$ cat config.mk
export PLATFORM = ihp-sg13g2
export DESIGN_NAME = alu_share_arbiter
export DESIGN_NICKNAME = d
export VERILOG_FILES = /design/src/rtl/alu_share_arbiter.sv
export SDC_FILE = /design/constraint.sdc
export NUM_CORES = 1
export LEC_CHECK = 0
export ABC_AREA = 1
export BUFFER_PORTS_ARGS = -buffer_cell sg13g2_buf_2
export CORE_UTILIZATION = 53
export CTS_BUF_LIST = sg13g2_buf_2
export CTS_CLUSTER_DIAMETER = 40
export CTS_CLUSTER_SIZE = 6
export DETAILED_ROUTE_END_ITERATION = 16
export GPL_TIMING_DRIVEN = 0
export PLACE_DENSITY = 0.89
export SYNTH_ARGS = -nofsm -noshare
export SYNTH_HDL_FRONTEND = slang
export SYNTH_SLANG_ARGS = --single-unit
export TNS_END_PERCENT = 50
$ cat constraint.sdc
create_clock -name clk -period 2.1 [get_ports clk]
set_input_delay 0.105 -clock clk [delete_from_list [all_inputs] [get_ports clk]]
set_output_delay 0.105 -clock clk [all_outputs]
set_load 0.01 [all_outputs]
$ cat src/rtl/alu_share_arbiter.sv
// alu_share_arbiter: shares one external add/sub ALU between two valid/ready
// requesters with round-robin arbitration and registered operands/results.
`timescale 1ns/1ps
module alu_share_arbiter #(
  parameter int N = 32
) (
  input  logic         clk,
  input  logic         rst,
  input  logic         req0_valid,
  output logic         req0_ready,
  input  logic [N-1:0] req0_a,
  input  logic [N-1:0] req0_b,
  input  logic [1:0]   req0_op,
  output logic         resp0_valid,
  input  logic         resp0_ready,
  output logic [N-1:0] resp0_result,
  output logic         resp0_zero,
  input  logic         req1_valid,
  output logic         req1_ready,
  input  logic [N-1:0] req1_a,
  input  logic [N-1:0] req1_b,
  input  logic [1:0]   req1_op,
  output logic         resp1_valid,
  input  logic         resp1_ready,
  output logic [N-1:0] resp1_result,
  output logic         resp1_zero,
  output logic [N-1:0] alu_a,
  output logic [N-1:0] alu_b,
  output logic [1:0]   alu_control,
  input  logic [N-1:0] alu_result,
  input  logic         alu_zero,
  output logic         busy
);

  typedef enum logic [1:0] {IDLE, EXEC, RESP} state_t;

  state_t       state, state_next;
  logic         grant, prio;
  logic [N-1:0] op_a, op_b, res;
  logic [1:0]   op_ctl;
  logic         res_zero;
  logic         pick;
  logic         accept;
  logic         resp_ready_sel;
  logic [1:0]   req_op_sel;
  logic [1:0]   op_norm;

  // Contention is resolved by prio; a lone request is taken directly.
  always_comb begin
    pick = 1'b0;
    if (req0_valid && req1_valid) pick = prio;
    else                          pick = req1_valid;
  end

  assign accept         = (state == IDLE) && (req0_valid || req1_valid);
  assign resp_ready_sel = grant ? resp1_ready : resp0_ready;
  assign req_op_sel     = pick ? req1_op : req0_op;
  // Codes 1x are folded onto add so the ALU only ever sees 00 or 01.
  assign op_norm        = {1'b0, (req_op_sel == 2'b01)};

  always_comb begin
    state_next  = state;
    req0_ready  = 1'b0;
    req1_ready  = 1'b0;
    resp0_valid = 1'b0;
    resp1_valid = 1'b0;
    case (state)
      IDLE: begin
        if (req0_valid || req1_valid) begin
          req0_ready = ~pick;
          req1_ready = pick;
          state_next = EXEC;
        end
      end
      EXEC: state_next = RESP;
      RESP: begin
        resp0_valid = ~grant;
        resp1_valid = grant;
        if (resp_ready_sel) state_next = IDLE;
      end
      default: state_next = IDLE;
    endcase
  end

  always_ff @(posedge clk) begin
    if (rst) begin
      state    <= IDLE;
      grant    <= 1'b0;
      prio     <= 1'b0;
      op_a     <= '0;
      op_b     <= '0;
      op_ctl   <= 2'b00;
      res      <= '0;
      res_zero <= 1'b0;
    end else begin
      state <= state_next;
      case (state)
        IDLE: begin
          if (accept) begin
            grant  <= pick;
            op_a   <= pick ? req1_a : req0_a;
            op_b   <= pick ? req1_b : req0_b;
            op_ctl <= op_norm;
          end
        end
        EXEC: begin
          res      <= alu_result;
          res_zero <= alu_zero;
        end
        RESP: begin
          // Hand preference to the other requester once this one is served.
          if (resp_ready_sel) prio <= ~grant;
        end
        default: ;
      endcase
    end
  end

  assign alu_a        = op_a;
  assign alu_b        = op_b;
  assign alu_control  = op_ctl;
  assign resp0_result = res;
  assign resp1_result = res;
  assign resp0_zero   = res_zero;
  assign resp1_zero   = res_zero;
  assign busy         = (state != IDLE);

endmodule

== Word level (Yosys, flattened, before mapping) ==
Index checks and enable logic that the tools add are counted.

* Flip-flop bits (word level): 102
* Output and inout bits: 137
* Logic and storage cells: 37

* Equal/unequal tests: 5
* Multiplexer cells: 14
* Bitwise operators: 2
* Reductions and logical operators: 8

{| class="wikitable"
|+ Operators by type and width
! cell !! count
|-
| 32-bit 2-to-1 mux || 2
|-
| 1-bit 2-to-1 mux || 8
|-
| 2-bit 2-to-1 mux || 3
|-
| 2-bit case mux with 3 select lines || 1
|-
| 2-bit AND reduction || 3
|-
| 2-bit by 1-bit equality test with 1-bit output, second input constant || 2
|-
| 2-bit equality test, second input constant || 1
|-
| 1-bit logical AND || 2
|-
| 2-bit zero test || 1
|-
| 2-bit by 1-bit != test with 1-bit output, second input constant || 1
|-
| 2-bit != test, second input constant || 1
|-
| 1-bit inverter || 2
|-
| 2-bit nonzero test || 1
|-
| 1-bit logical OR || 1
|}

== Longest topological paths before layout ==
Gate-level depths: netlist of the first run.

* Depth after elaboration: 5
* Gate-level depth with buffers: 12
* Mapped depth without buffers: 8

== Worst setup path after synthesis of the first run ==
Ideal clock, no wire load.

* Path type: reg2reg
* Start point: register state[0]
* End point: register op_b[23] (netlist: alu_b[23])
* Library setup time: 0.123 ns
* Data arrival time: 0.857 ns
* Path slack: 1.120 ns
* Stages on the path, launching flop included: 12
* Buffers on the path: 4
* Period minus slack after synthesis: 0.980 ns
* Cells stage by stage: dfrbpq_1 nor2_2 buf_8 inv_4 nor2_2 buf_8 nand2_2 buf_8 buf_16 nor2b_2 nor2_2 nor2_2

* Word-level cells in the longest chain between the ends: 3

{| class="wikitable"
|+ RTL lines
! item !! line !! source
|-
| from (decl) || 37 || <nowiki>state_t state, state_next;</nowiki>
|-
| from (signal assigned) || 96 || <nowiki>state <= state_next;</nowiki>
|-
| 2-bit zero test * || 55, 97 ||
|-
| 1-bit logical AND || 55 || <nowiki>assign accept = (state == IDLE) && (req0_valid || req1_valid);</nowiki>
|-
| 2-bit AND reduction (no source line) * || n/a ||
|-
| to (signal assigned) || 102 || <nowiki>op_b <= pick ? req1_b : req0_b;</nowiki>
|-
| to (decl) || 39 || <nowiki>logic [N-1:0] op_a, op_b, res;</nowiki>
|}

Every way passes the cells marked *; elsewhere a longest branch is shown, timed or not.
A chain may end at the register's enable or synchronous reset.

== Worst setup path after layout of the first run ==
* Start point: register state[1]
* End point: register op_b[27] (netlist: alu_b[27])

Same word-level chain as after synthesis.

==> impl_metrics.csv, run 1 <==
group,metric,value,unit
detailed_routing,wl_per_cell,29.98,um
cts,htree_levels,4,
worst_setup_path,critPathLaunchType,"flop",
detailed_routing,avgViaCountPerCell,5.560,
worst_setup_path,critPathLaunch,"state[1]$_SDFFE_PP0P_",
flow_run,drv_cap,0,
sta,hold_violations,0,
synth,synth_seq_cells,102,
sta,worst_slew_pin_slew,309.5,ps
worst_setup_path,worstPathArrival,2130,ps
grt,grt_pass1_vias,7064,
synth,syn_inst,712,
sta,fmax,533.3,MHz
worst_setup_path,critPathCaptureType,"flop",
layout,fin_nets,1485,
detailed_routing,metal2_length,20460,um
detailed_routing,drc,0,
worst_hold_path,hold_class,"in -> reg",
worst_setup_path,r2r_cells,15,
detailed_routing,routed-wl-metal4,4385,um
layout,fillers,578,
detailed_routing,drt-initial-drc-count,643,
outcome,failed_checks,"fanout limit",
layout,final_cell_mix,"buf_2, dlygate4sd3_1, nand2_1, dfrbpq_1, tiehi",
cts,cts_root_buf,"buf_2",
layout,regArea,0.004997,mm^2
synth,synth_area_leaders,"dfrbpq_1, nand2_1, nand3_1",
grt,grt_usage,16.50,%
sta,maxSlewViolCount,0,
die,core,0.01907,mm^2
grt,grt_pass1_wl,55970,um
pwr,p_leak,323.6,nW
synth,synthDistinctLibCells,24,
synth,syn_area_per_cell,14.72,um^2
worst_setup_path,crit_path_end,"alu_b[27]$_SDFFE_PP0P_",
sta,setup_viol,0,
cts,path_clk_slew,80,ps
layout,stdcell_count,1322,
detailed_routing,wl,39640,um
pwr,power.density,292.1,mW/mm^2
worst_setup_path,r2r_start,"state[1]$_SDFFE_PP0P_",
synth,synth_area,0.01048,mm^2
place,place_hpwl,23790,um
grt,grt_max_degree,17,
place,place.gp.congestion,0.5806,
synth,yosys_warnings,1,
worst_setup_path,critPathRequiredTime,2350,ps
detailed_routing,firstDrtPassIters,5,
sta,period_share,89.29,%
cts,numCtsBuffers,17,
worst_setup_path,critPathMaxFanout,8,
sta,fin_skew,25.80,ps
sta,fin_ws,224.9,ps
place,dpl-instance-area,0.01429,mm^2
worst_hold_path,whs_path_depth,5,
cts,postCtsSetupRepairBufs,0,
cts,clk_latency,380,ps
detailed_routing,vias,7350,
pwr,peakVddDrop,5.183,mV
worst_setup_path,r2r_end,"alu_b[27]$_SDFFE_PP0P_",
synth,seq_area_frac_synth,47.66,%
outcome,run_status,"finished, violations left",
layout,syn_to_final_growth,59.22,%
layout,n_antenna_cell,0,
die,die_width,175.6,um
sta,setup_tns,0,ps
die,die_h,175.6,um
die,io_pins,308,
place,io_buffers,304,
synth,yosysTopAreaCell,"dfrbpq_1",
grt,grt.overflow.total,0,
detailed_routing,ant_nets,0,
layout,design_area,0.01669,mm^2
cts,clkSinkCount,102,
sta,drv_fanout,1,
cts,cts_max_path_buffers,2,
sta,rsz0062_at_grt,"no",
die,core.rowCount,36,
detailed_routing,route.metal3.wl,14760,um
die,num_tap_cells,0,
worst_setup_path,reg2reg_slack,220,ps
cts,cts_tree,"built",
die,dieArea,0.03085,mm^2
place,post-place-ws,559.6,ps
worst_setup_path,crit_type,"reg -> reg",
sta,relSlewSlack,87.66,%
layout,drive_gt1_share,34.64,%
place,dp_cells,1161,
layout,final_common_cell,"buf_2",
synth,synth_top_area_share,47.66,%
die,start_util,54.97,%
sta,min_period,1875,ps
layout,multi_input_area,0.004155,mm^2
grt,grt_antenna_before_repair,0,
## worst max-delay path: stages (launching register included)
cell and delay [ps]:
dfrbpq_1 220, nor2_2 80, buf_8 100, inv_4 30
nor2_2 60, buf_8 100, inv_8 30, buf_8 70
buf_2 140, buf_16 100, buf_1 190, nand2_2 60
nand2_1 80, nor2_2 70, dlygate4sd3_1 420, nor2_2 40
## synth_stat cells
library cell	instances
nor2_2	51
nand2_2	12
buf_4	5
nand2_1	112
nor3_1	1
inv_4	1
nor2_1	39
nand2b_1	23
buf_16	5
inv_2	1
o21ai_1	34
and2_1	1
inv_8	1
buf_8	5
buf_2	16
nor2b_1	2
tielo	1
inv_1	60
nor2b_2	39
nand3_1	85
dfrbpq_1	102
tiehi	1
a21oi_1	61
buf_1	54
## registers in the layout (all words and copies together) (netlist names)
register and cells:
alu_a 32, alu_b 32, resp0_result 32, state 2, alu_control 1, grant 1, prio 1, resp0_zero 1
## per-stage QoR
stage	total power [mW]	hold WS [ps]	util, %
2_1_floorplan	3.519	204.0	-
3_5_place_dp	3.978	272.4	74.94
6_report	4.876	24.22	87.52
5_1_grt	5.043	-3.820	87.52
4_1_cts	4.735	0.5972	86.40
3_3_place_gp	3.911	269.6	73.27
## logic make-up (layout without fill, tap and decap cells)
family,Yosys count,in the layout,share of synthesized area (%)
AND/OR/NAND/NOR,365,365,31.41
other,2,103,0.1385
AO/OA/AOI/OAI,95,95,8.221
flip-flops,102,102,47.66
buffers and inverters,148,657,12.56
## per-layer routing
metal / track usage [%] / up-vias / part of all wire [%]
Metal1: - / 3394 / -
Metal2: 44.69 / 3439 / 52
Metal3: 21.11 / 511 / 37
Metal4: 3.401 / 6 / 11
Metal5: 0 / - / 0.081
## final cells by class
type                    instances  area share, %
multi-input cells             460          24.89
repair buffers                482          31.55
clock buffers                  17         0.9239
inverters                      63          2.174
clock inverters                10         0.3261
flip-flops and latches        102          29.93
plain buffers                  85          5.717
tie cells                     103          4.478
## where the power goes
group          switching (mW)  internal [mW]
sequential             0.0879           2.82
combinational           0.650          0.684
clock                   0.457          0.174
total                    1.19           3.68
## what timing repair did
action	CTS	global route
endpoints found under the hold margin	94	13
hold buffers	121	13
setup endpoints to repair	0	1
resized for setup	0	1
## worst min path at each step
stage,startpoint,end,slack (ps)
after global routing,req0_a[31],alu_a[31]$_SDFFE_PP0P_,-4
after CTS,req1_b[9],alu_b[9]$_SDFFE_PP0P_,0.6
after global placement,alu_result[23],resp0_result[23]$_SDFFE_PP0P_,270
final,req1_b[2],alu_b[2]$_SDFFE_PP0P_,20
after detailed placement,alu_result[19],resp0_result[19]$_SDFFE_PP0P_,270
after floorplan,alu_result[0],resp0_result[0]$_SDFFE_PP0P_,200
Power figures use the tool's default switching activity.
==> run 2: changes to the inputs <==
--- a/config.mk
+++ b/config.mk
@@ -14,6 +14,7 @@
 export DETAILED_ROUTE_END_ITERATION = 16
 export GPL_TIMING_DRIVEN = 0
 export PLACE_DENSITY = 0.89
+export REMOVE_ABC_BUFFERS = 1
 export SYNTH_ARGS = -nofsm -noshare
 export SYNTH_HDL_FRONTEND = slang
 export SYNTH_SLANG_ARGS = --single-unit
==> run 2 against run 1 <==
Net effect:
- the run still ends with fanout limit unresolved
- register-to-register slack got worse by 70 ps
- setup slack got worse by 67 ps
- sequential power about the same
- routed wire length decreased by 11%
- critical path depth decreased by 3
==> impl_metrics.csv, run 2 (synthesis results as in run 1) <==
group,metric,value,unit
outcome,run_status,"finished, violations left",
outcome,failed_checks,"fanout limit",
worst_setup_path,crit_type,"reg -> reg",
grt,grt_antenna_before_repair,0,
layout,final_common_cell,"buf_2",
cts,htree_levels,4,
die,core.rowCount,36,
sta,period_share,92.48,%
die,die_width,175.6,um
pwr,combPwrFrac,23.9,%
detailed_routing,drt-initial-drc-count,461,
die,num_tap_cells,0,
sta,setup_viol,0,
sta,rsz0062_at_grt,"no",
pwr,peakVddDrop,6.127,mV
sta,min_period,1942,ps
detailed_routing,wl_per_cell,28.39,um
detailed_routing,firstDrtPassIters,5,
worst_setup_path,critPathLaunchType,"flop",
pwr,pwr-share-seq,62.6,%
flow_run,drv_cap,0,
layout,final_util,81.80,%
sta,relSlewSlack,88.91,%
cts,clkSinkCount,102,
die,die_h,175.6,um
sta,fin_skew,23.38,ps
cts,numCtsBuffers,17,
detailed_routing,drc,0,
pwr,p_clk_share,13.6,%
detailed_routing,vias,6815,
die,start_util,54.97,%
pwr,internal_power,3.521,mW
grt,grt.overflow.total,0,
layout,n_antenna_cell,0,
pwr,power.density,297.6,mW/mm^2
layout,stdcell_count,1247,
worst_setup_path,critPathMaxFanout,8,
grt,grt_pass1_wl,47050,um
die,dieArea,0.03085,mm^2
cts,cts_tree,"built",
detailed_routing,wl,35410,um
sta,hold_violations,0,
detailed_routing,avgViaCountPerCell,5.465,
pwr,p_switching,1.121,mW
layout,final_cell_mix,"buf_2, nand2_1, dlygate4sd3_1, dfrbpq_1, tiehi",
worst_setup_path,critPathCaptureType,"flop",
place,io_buffers,306,
pwr,swShare,24.15,%
place,dp_cells,1111,
sta,worst_slew_pin_slew,278.2,ps
worst_setup_path,worstPathArrival,2170,ps
layout,syn_to_final_growth,48.82,%
worst_setup_path,critPathRequiredTime,2330,ps
worst_hold_path,hold_class,"in -> reg",
cts,cts_root_buf,"buf_2",
die,core,0.01907,mm^2
layout,design_area,0.01560,mm^2
cts,clk_latency,360,ps
cts,postCtsSetupRepairBufs,0,
place,place_hpwl,23190,um
cts,path_clk_slew,80,ps
place,dpl-instance-area,0.01360,mm^2
sta,drv_fanout,1,
grt,grt_pass1_vias,6212,
sta,maxSlewViolCount,0,
sta,setup_tns,0,ps
place,place.gp.congestion,0.5979,
grt,grt_usage,13.66,%
layout,fillers,703,
cts,cts_max_path_buffers,2,
layout,fin_nets,1410,
sta,fmax,514.9,MHz
detailed_routing,ant_nets,0,
layout,drive_gt1_share,34.56,%
grt,grt_max_degree,17,
pwr,p_leak,359.0,nW
die,io_pins,308,
run 2: changes by cell type in the layout (fill, tap and decap cells not counted):
cell,change
buf_1,-23
nand2_1,-1
buf_4,-5
buf_2,-13
nand2_2,+1
dlygate4sd3_1,-24
buf_16,-5
buf_8,-5
run 2: layer usage:
metal	track usage (%)	vias to the layer above	wire length, um
Metal5	0	-	0
Metal4	1.129	0	2925
Metal3	19.91	405	14240
Metal2	35.49	3168	18240
Metal1	-	3242	-
run 2: timing repair:
action,in CTS,in global routing
endpoints found under the hold margin,53,44
hold buffers,55,55
resized for setup,0,3
endpoints found under the setup margin,0,2
run 2: critical path, cell delays in order, from the launching register on:
cell and delay [ps]:
dfrbpq_1 220, inv_2 40, nand2_2 50, buf_1 180, nand2_2 110, buf_1 180, nand2_2 70, buf_1 130
buf_1 270, nor2b_2 70, nor2_1 70, dlygate4sd3_1 400, nor2_2 40
run 2: cell type report:
| cell class | count | area, um^2 | share of cell area [%] |
|---|---|---|---|
| sequential | 102 | 4997 | 32.03 |
| clock buffer | 17 | 154.2 | 0.9885 |
| tie | 103 | 747.5 | 4.791 |
| inverter | 63 | 362.9 | 2.326 |
| timing repair buffer | 492 | 5127 | 32.86 |
| multi-input combinational | 460 | 4159 | 26.65 |
| clock inverter | 10 | 54.43 | 0.3489 |
run 2: power by group through the flow:
stage / Combinational, mW / Clock (mW) / Sequential [mW]
2_1_floorplan: 0.380 / 0 / 3.00
3_3_place_gp: 0.836 / 0 / 2.95
3_5_place_dp: 0.895 / 0 / 2.96
4_1_cts: 0.964 / 0.618 / 2.90
5_1_grt: 1.19 / 0.710 / 2.91
6_report: 1.11 / 0.630 / 2.91
run 2: path summary, 6_finish.rpt:
path / slack [ps] / cells after the start / startpoint / end
max: 160 / 12 / prio$_SDFFE_PP0P_ / alu_a[29]$_SDFFE_PP0P_
min: 20 / 4 / req0_a[20] / alu_a[20]$_SDFFE_PP0P_
max reg2reg: 160 / 12 / prio$_SDFFE_PP0P_ / alu_a[29]$_SDFFE_PP0P_
min reg2reg: 320 / 2 / alu_a[21]$_SDFFE_PP0P_ / alu_a[21]$_SDFFE_PP0P_
run 2: through the flow:
stage / hold WS (ps) / power, mW / setup slack (ps)
2_1_floorplan: 157.7 / 3.378 / -78.12
3_3_place_gp: 271.8 / 3.789 / -931.7
3_5_place_dp: 274.0 / 3.855 / 284.2
4_1_cts: 0.1693 / 4.481 / 28.44
5_1_grt: 5.358 / 4.811 / 44.51
6_report: 19.78 / 4.643 / 157.9
==> run 3: changes to the inputs <==
--- a/config.mk
+++ b/config.mk
@@ -7,13 +7,12 @@
 export LEC_CHECK = 0
 export ABC_AREA = 1
 export BUFFER_PORTS_ARGS = -buffer_cell sg13g2_buf_2
-export CORE_UTILIZATION = 53
-export CTS_BUF_LIST = sg13g2_buf_2
+export CORE_UTILIZATION = 52
 export CTS_CLUSTER_DIAMETER = 40
 export CTS_CLUSTER_SIZE = 6
 export DETAILED_ROUTE_END_ITERATION = 16
 export GPL_TIMING_DRIVEN = 0
-export PLACE_DENSITY = 0.89
+export PLACE_DENSITY = 0.88
 export REMOVE_ABC_BUFFERS = 1
 export SYNTH_ARGS = -nofsm -noshare
 export SYNTH_HDL_FRONTEND = slang
==> run 3 against run 2 <==
Net effect:
- the run still ends with fanout limit unresolved
- core utilization down 6.3 points
- combinational power down 13%
- critical path depth up 1
- die area up 1.5%
- non-clock buffer count down 75
- cell area down 4.2%
- hold slack better by 16 ps
- sequential cell count unchanged
- global-route usage about the same
- largest cell class is now registers
- largest power group unchanged
==> impl_metrics.csv, run 3 (synthesis results as in run 1) <==
group,metric,value,unit
detailed_routing,routed-wl-metal4,1990,um
pwr,peakVddDrop,8.534,mV
detailed_routing,ant_nets,0,
grt,grt_max_degree,17,
flow_run,drv_cap,0,
cts,cts_tree,"built",
detailed_routing,drc,0,
die,core,0.01980,mm^2
cts,postCtsSetupRepairBufs,0,
place,post-place-ws,160.1,ps
layout,final_cell_mix,"buf_2, nand2_1, dfrbpq_1, tiehi, nand3_1",
detailed_routing,top_layer,"Metal5",
sta,min_period,1860,ps
sta,period_share,88.56,%
place,place.gp.congestion,0.6041,
outcome,failed_checks,"fanout limit",
die,start_util,52.94,%
detailed_routing,vias,6152,
grt,grt_pass1_vias,6202,
grt,grt_pass1_wl,47280,um
die,num_tap_cells,0,
place,io_buffers,306,
sta,relSlewSlack,88.90,%
sta,worst_slew_pin_slew,278.4,ps
cts,numCtsBuffers,17,
cts,path_clk_slew,30,ps
layout,final_common_cell,"buf_2",
worst_setup_path,crit_type,"reg -> reg",
place,place_hpwl,23540,um
detailed_routing,firstDrtPassIters,7,
worst_hold_path,hold_end,"prio$_SDFFE_PP0P_",
worst_setup_path,cp_cell_sequence,"nor2_2 > buf_1 > inv_4 > nor2_2 > buf_1 > nand2_2 > buf_1 > buf_1 > buf_1 > buf_2 > nor2b_2 > nor2_1 > nor2_2",
detailed_routing,drt-initial-drc-count,377,
cts,clk_latency,290,ps
worst_setup_path,critical_path_buf_inv_count,7,
detailed_routing,route.metal3.wl,13250,um
cts,htree_levels,4,
detailed_routing,wl,31990,um
layout,n_antenna_cell,0,
sta,setup_viol,0,
die,dieArea,0.03133,mm^2
die,io_pins,308,
pwr,power.density,379.8,mW/mm^2
worst_setup_path,critPathMostFrequentCell,"buf_1",
pwr,p_leak,424.5,nW
grt,grt_usage,13.68,%
die,die_width,177.0,um
worst_setup_path,r2r_cells,13,
worst_hold_path,hold_class,"in -> reg",
detailed_routing,wl_per_cell,27.29,um
worst_hold_path,whs_path_depth,3,
worst_setup_path,slowest_stage,"buf_1",
sta,setup_tns,0,ps
worst_setup_path,r2r_end,"alu_b[6]$_SDFFE_PP0P_",
detailed_routing,metal2_length,16740,um
layout,syn_to_final_growth,42.59,%
cts,cts_max_path_buffers,2,
worst_setup_path,worstPathArrival,2020,ps
layout,drive_gt1_share,36.60,%
sta,rsz0062_at_grt,"no",
grt,grt.overflow.total,0,
detailed_routing,avgViaCountPerCell,5.249,
worst_setup_path,critPathLaunchType,"flop",
cts,cts_root_buf,"buf_8",
worst_setup_path,reg2reg_slack,240,ps
worst_setup_path,slowest_delay,230,ps
sta,fin_ws,240.3,ps
layout,fin_nets,1335,
sta,maxSlewViolCount,0,
worst_setup_path,r2r_start,"state[0]$_SDFFE_PP0P_",
place,dp_cells,1112,
worst_setup_path,critPathRequiredTime,2260,ps
sta,drv_fanout,1,
worst_hold_path,hold_path_startpoint,"resp0_ready",
worst_setup_path,critPathMaxFanout,8,
sta,hold_violations,0,
worst_setup_path,critPathTopFamily,"buffers and inverters",
worst_setup_path,critPathCaptureType,"flop",
die,die_h,177.0,um
sta,fmax,537.7,MHz
die,core.rowCount,37,
outcome,run_status,"finished, violations left",
cts,clkSinkCount,102,
sta,fin_hold_ws,36.14,ps
grt,grt_antenna_before_repair,0,
layout,stdcell_count,1172,
sta,fin_skew,3.381,ps
-- run 3: changes by cell type in the layout (fill, tap and decap cells not counted), sizes merged --
cell         before  now
dlygate4sd3     110   33
buf             399  401
-- run 3: area by class of cell --
class,count,area (um^2)
flip-flops and latches,102,4997
fillers,883,4855
multi-input cells,460,4155
repair buffers,417,3883
clock buffers,17,749.3
tie cells,103,747.5
inverters,63,362.9
clock inverters,10,54.43
-- run 3: timing repair --
action,in CTS,in global routing
resized for setup,0,1
hold endpoints to repair,33,0
hold buffers,33,0
setup endpoints to repair,0,8
-- run 3: power breakdown --
part           switching, mW  total (mW)  internal [mW]
registers             0.0813        2.95           2.86
clock network          0.608        1.76           1.15
logic                  0.543       0.969          0.427
total                   1.23        5.68           4.44
-- run 3: worst max path at each step --
| stage | startpoint | endpoint | slack [ps] | cells past startpoint |
|---|---|---|---|---|
| after floorplan | state[0]$_SDFFE_PP0P_ | alu_a[23]$_SDFFE_PP0P_ | -80 | 7 |
| after global placement | state[0]$_SDFFE_PP0P_ | alu_a[24]$_SDFFE_PP0P_ | -950 | 7 |
| after detailed placement | prio$_SDFFE_PP0P_ | alu_b[6]$_SDFFE_PP0P_ | 160 | 13 |
| after CTS | state[0]$_SDFFE_PP0P_ | alu_b[6]$_SDFFE_PP0P_ | 130 | 13 |
| after global routing | state[0]$_SDFFE_PP0P_ | alu_b[6]$_SDFFE_PP0P_ | 30 | 13 |
| final | state[0]$_SDFFE_PP0P_ | alu_b[6]$_SDFFE_PP0P_ | 240 | 13 |
-- run 3: metrics by stage --
stage          power, mW  instance area, um^2  util (%)
6_report           5.677                14950     75.48
5_1_grt            5.884                14950     75.48
4_1_cts            5.654                14950     75.47
3_5_place_dp       3.859                13600     68.69
3_3_place_gp       3.791                13040     65.84
2_1_floorplan      3.378                10260         -
-- run 3: worst register-to-register path: cells and delay by family, from the launching register on --
kind	cells	stage delay, ps
flops	1	200
buf+inv	7	1130
simple gates	6	380
-- run 3: metal layers --
metal,up-vias,GRT usage (%)
Metal5,-,0
Metal4,2,1.575
Metal3,259,19.77
Metal2,2793,35.28
Metal1,3098,-
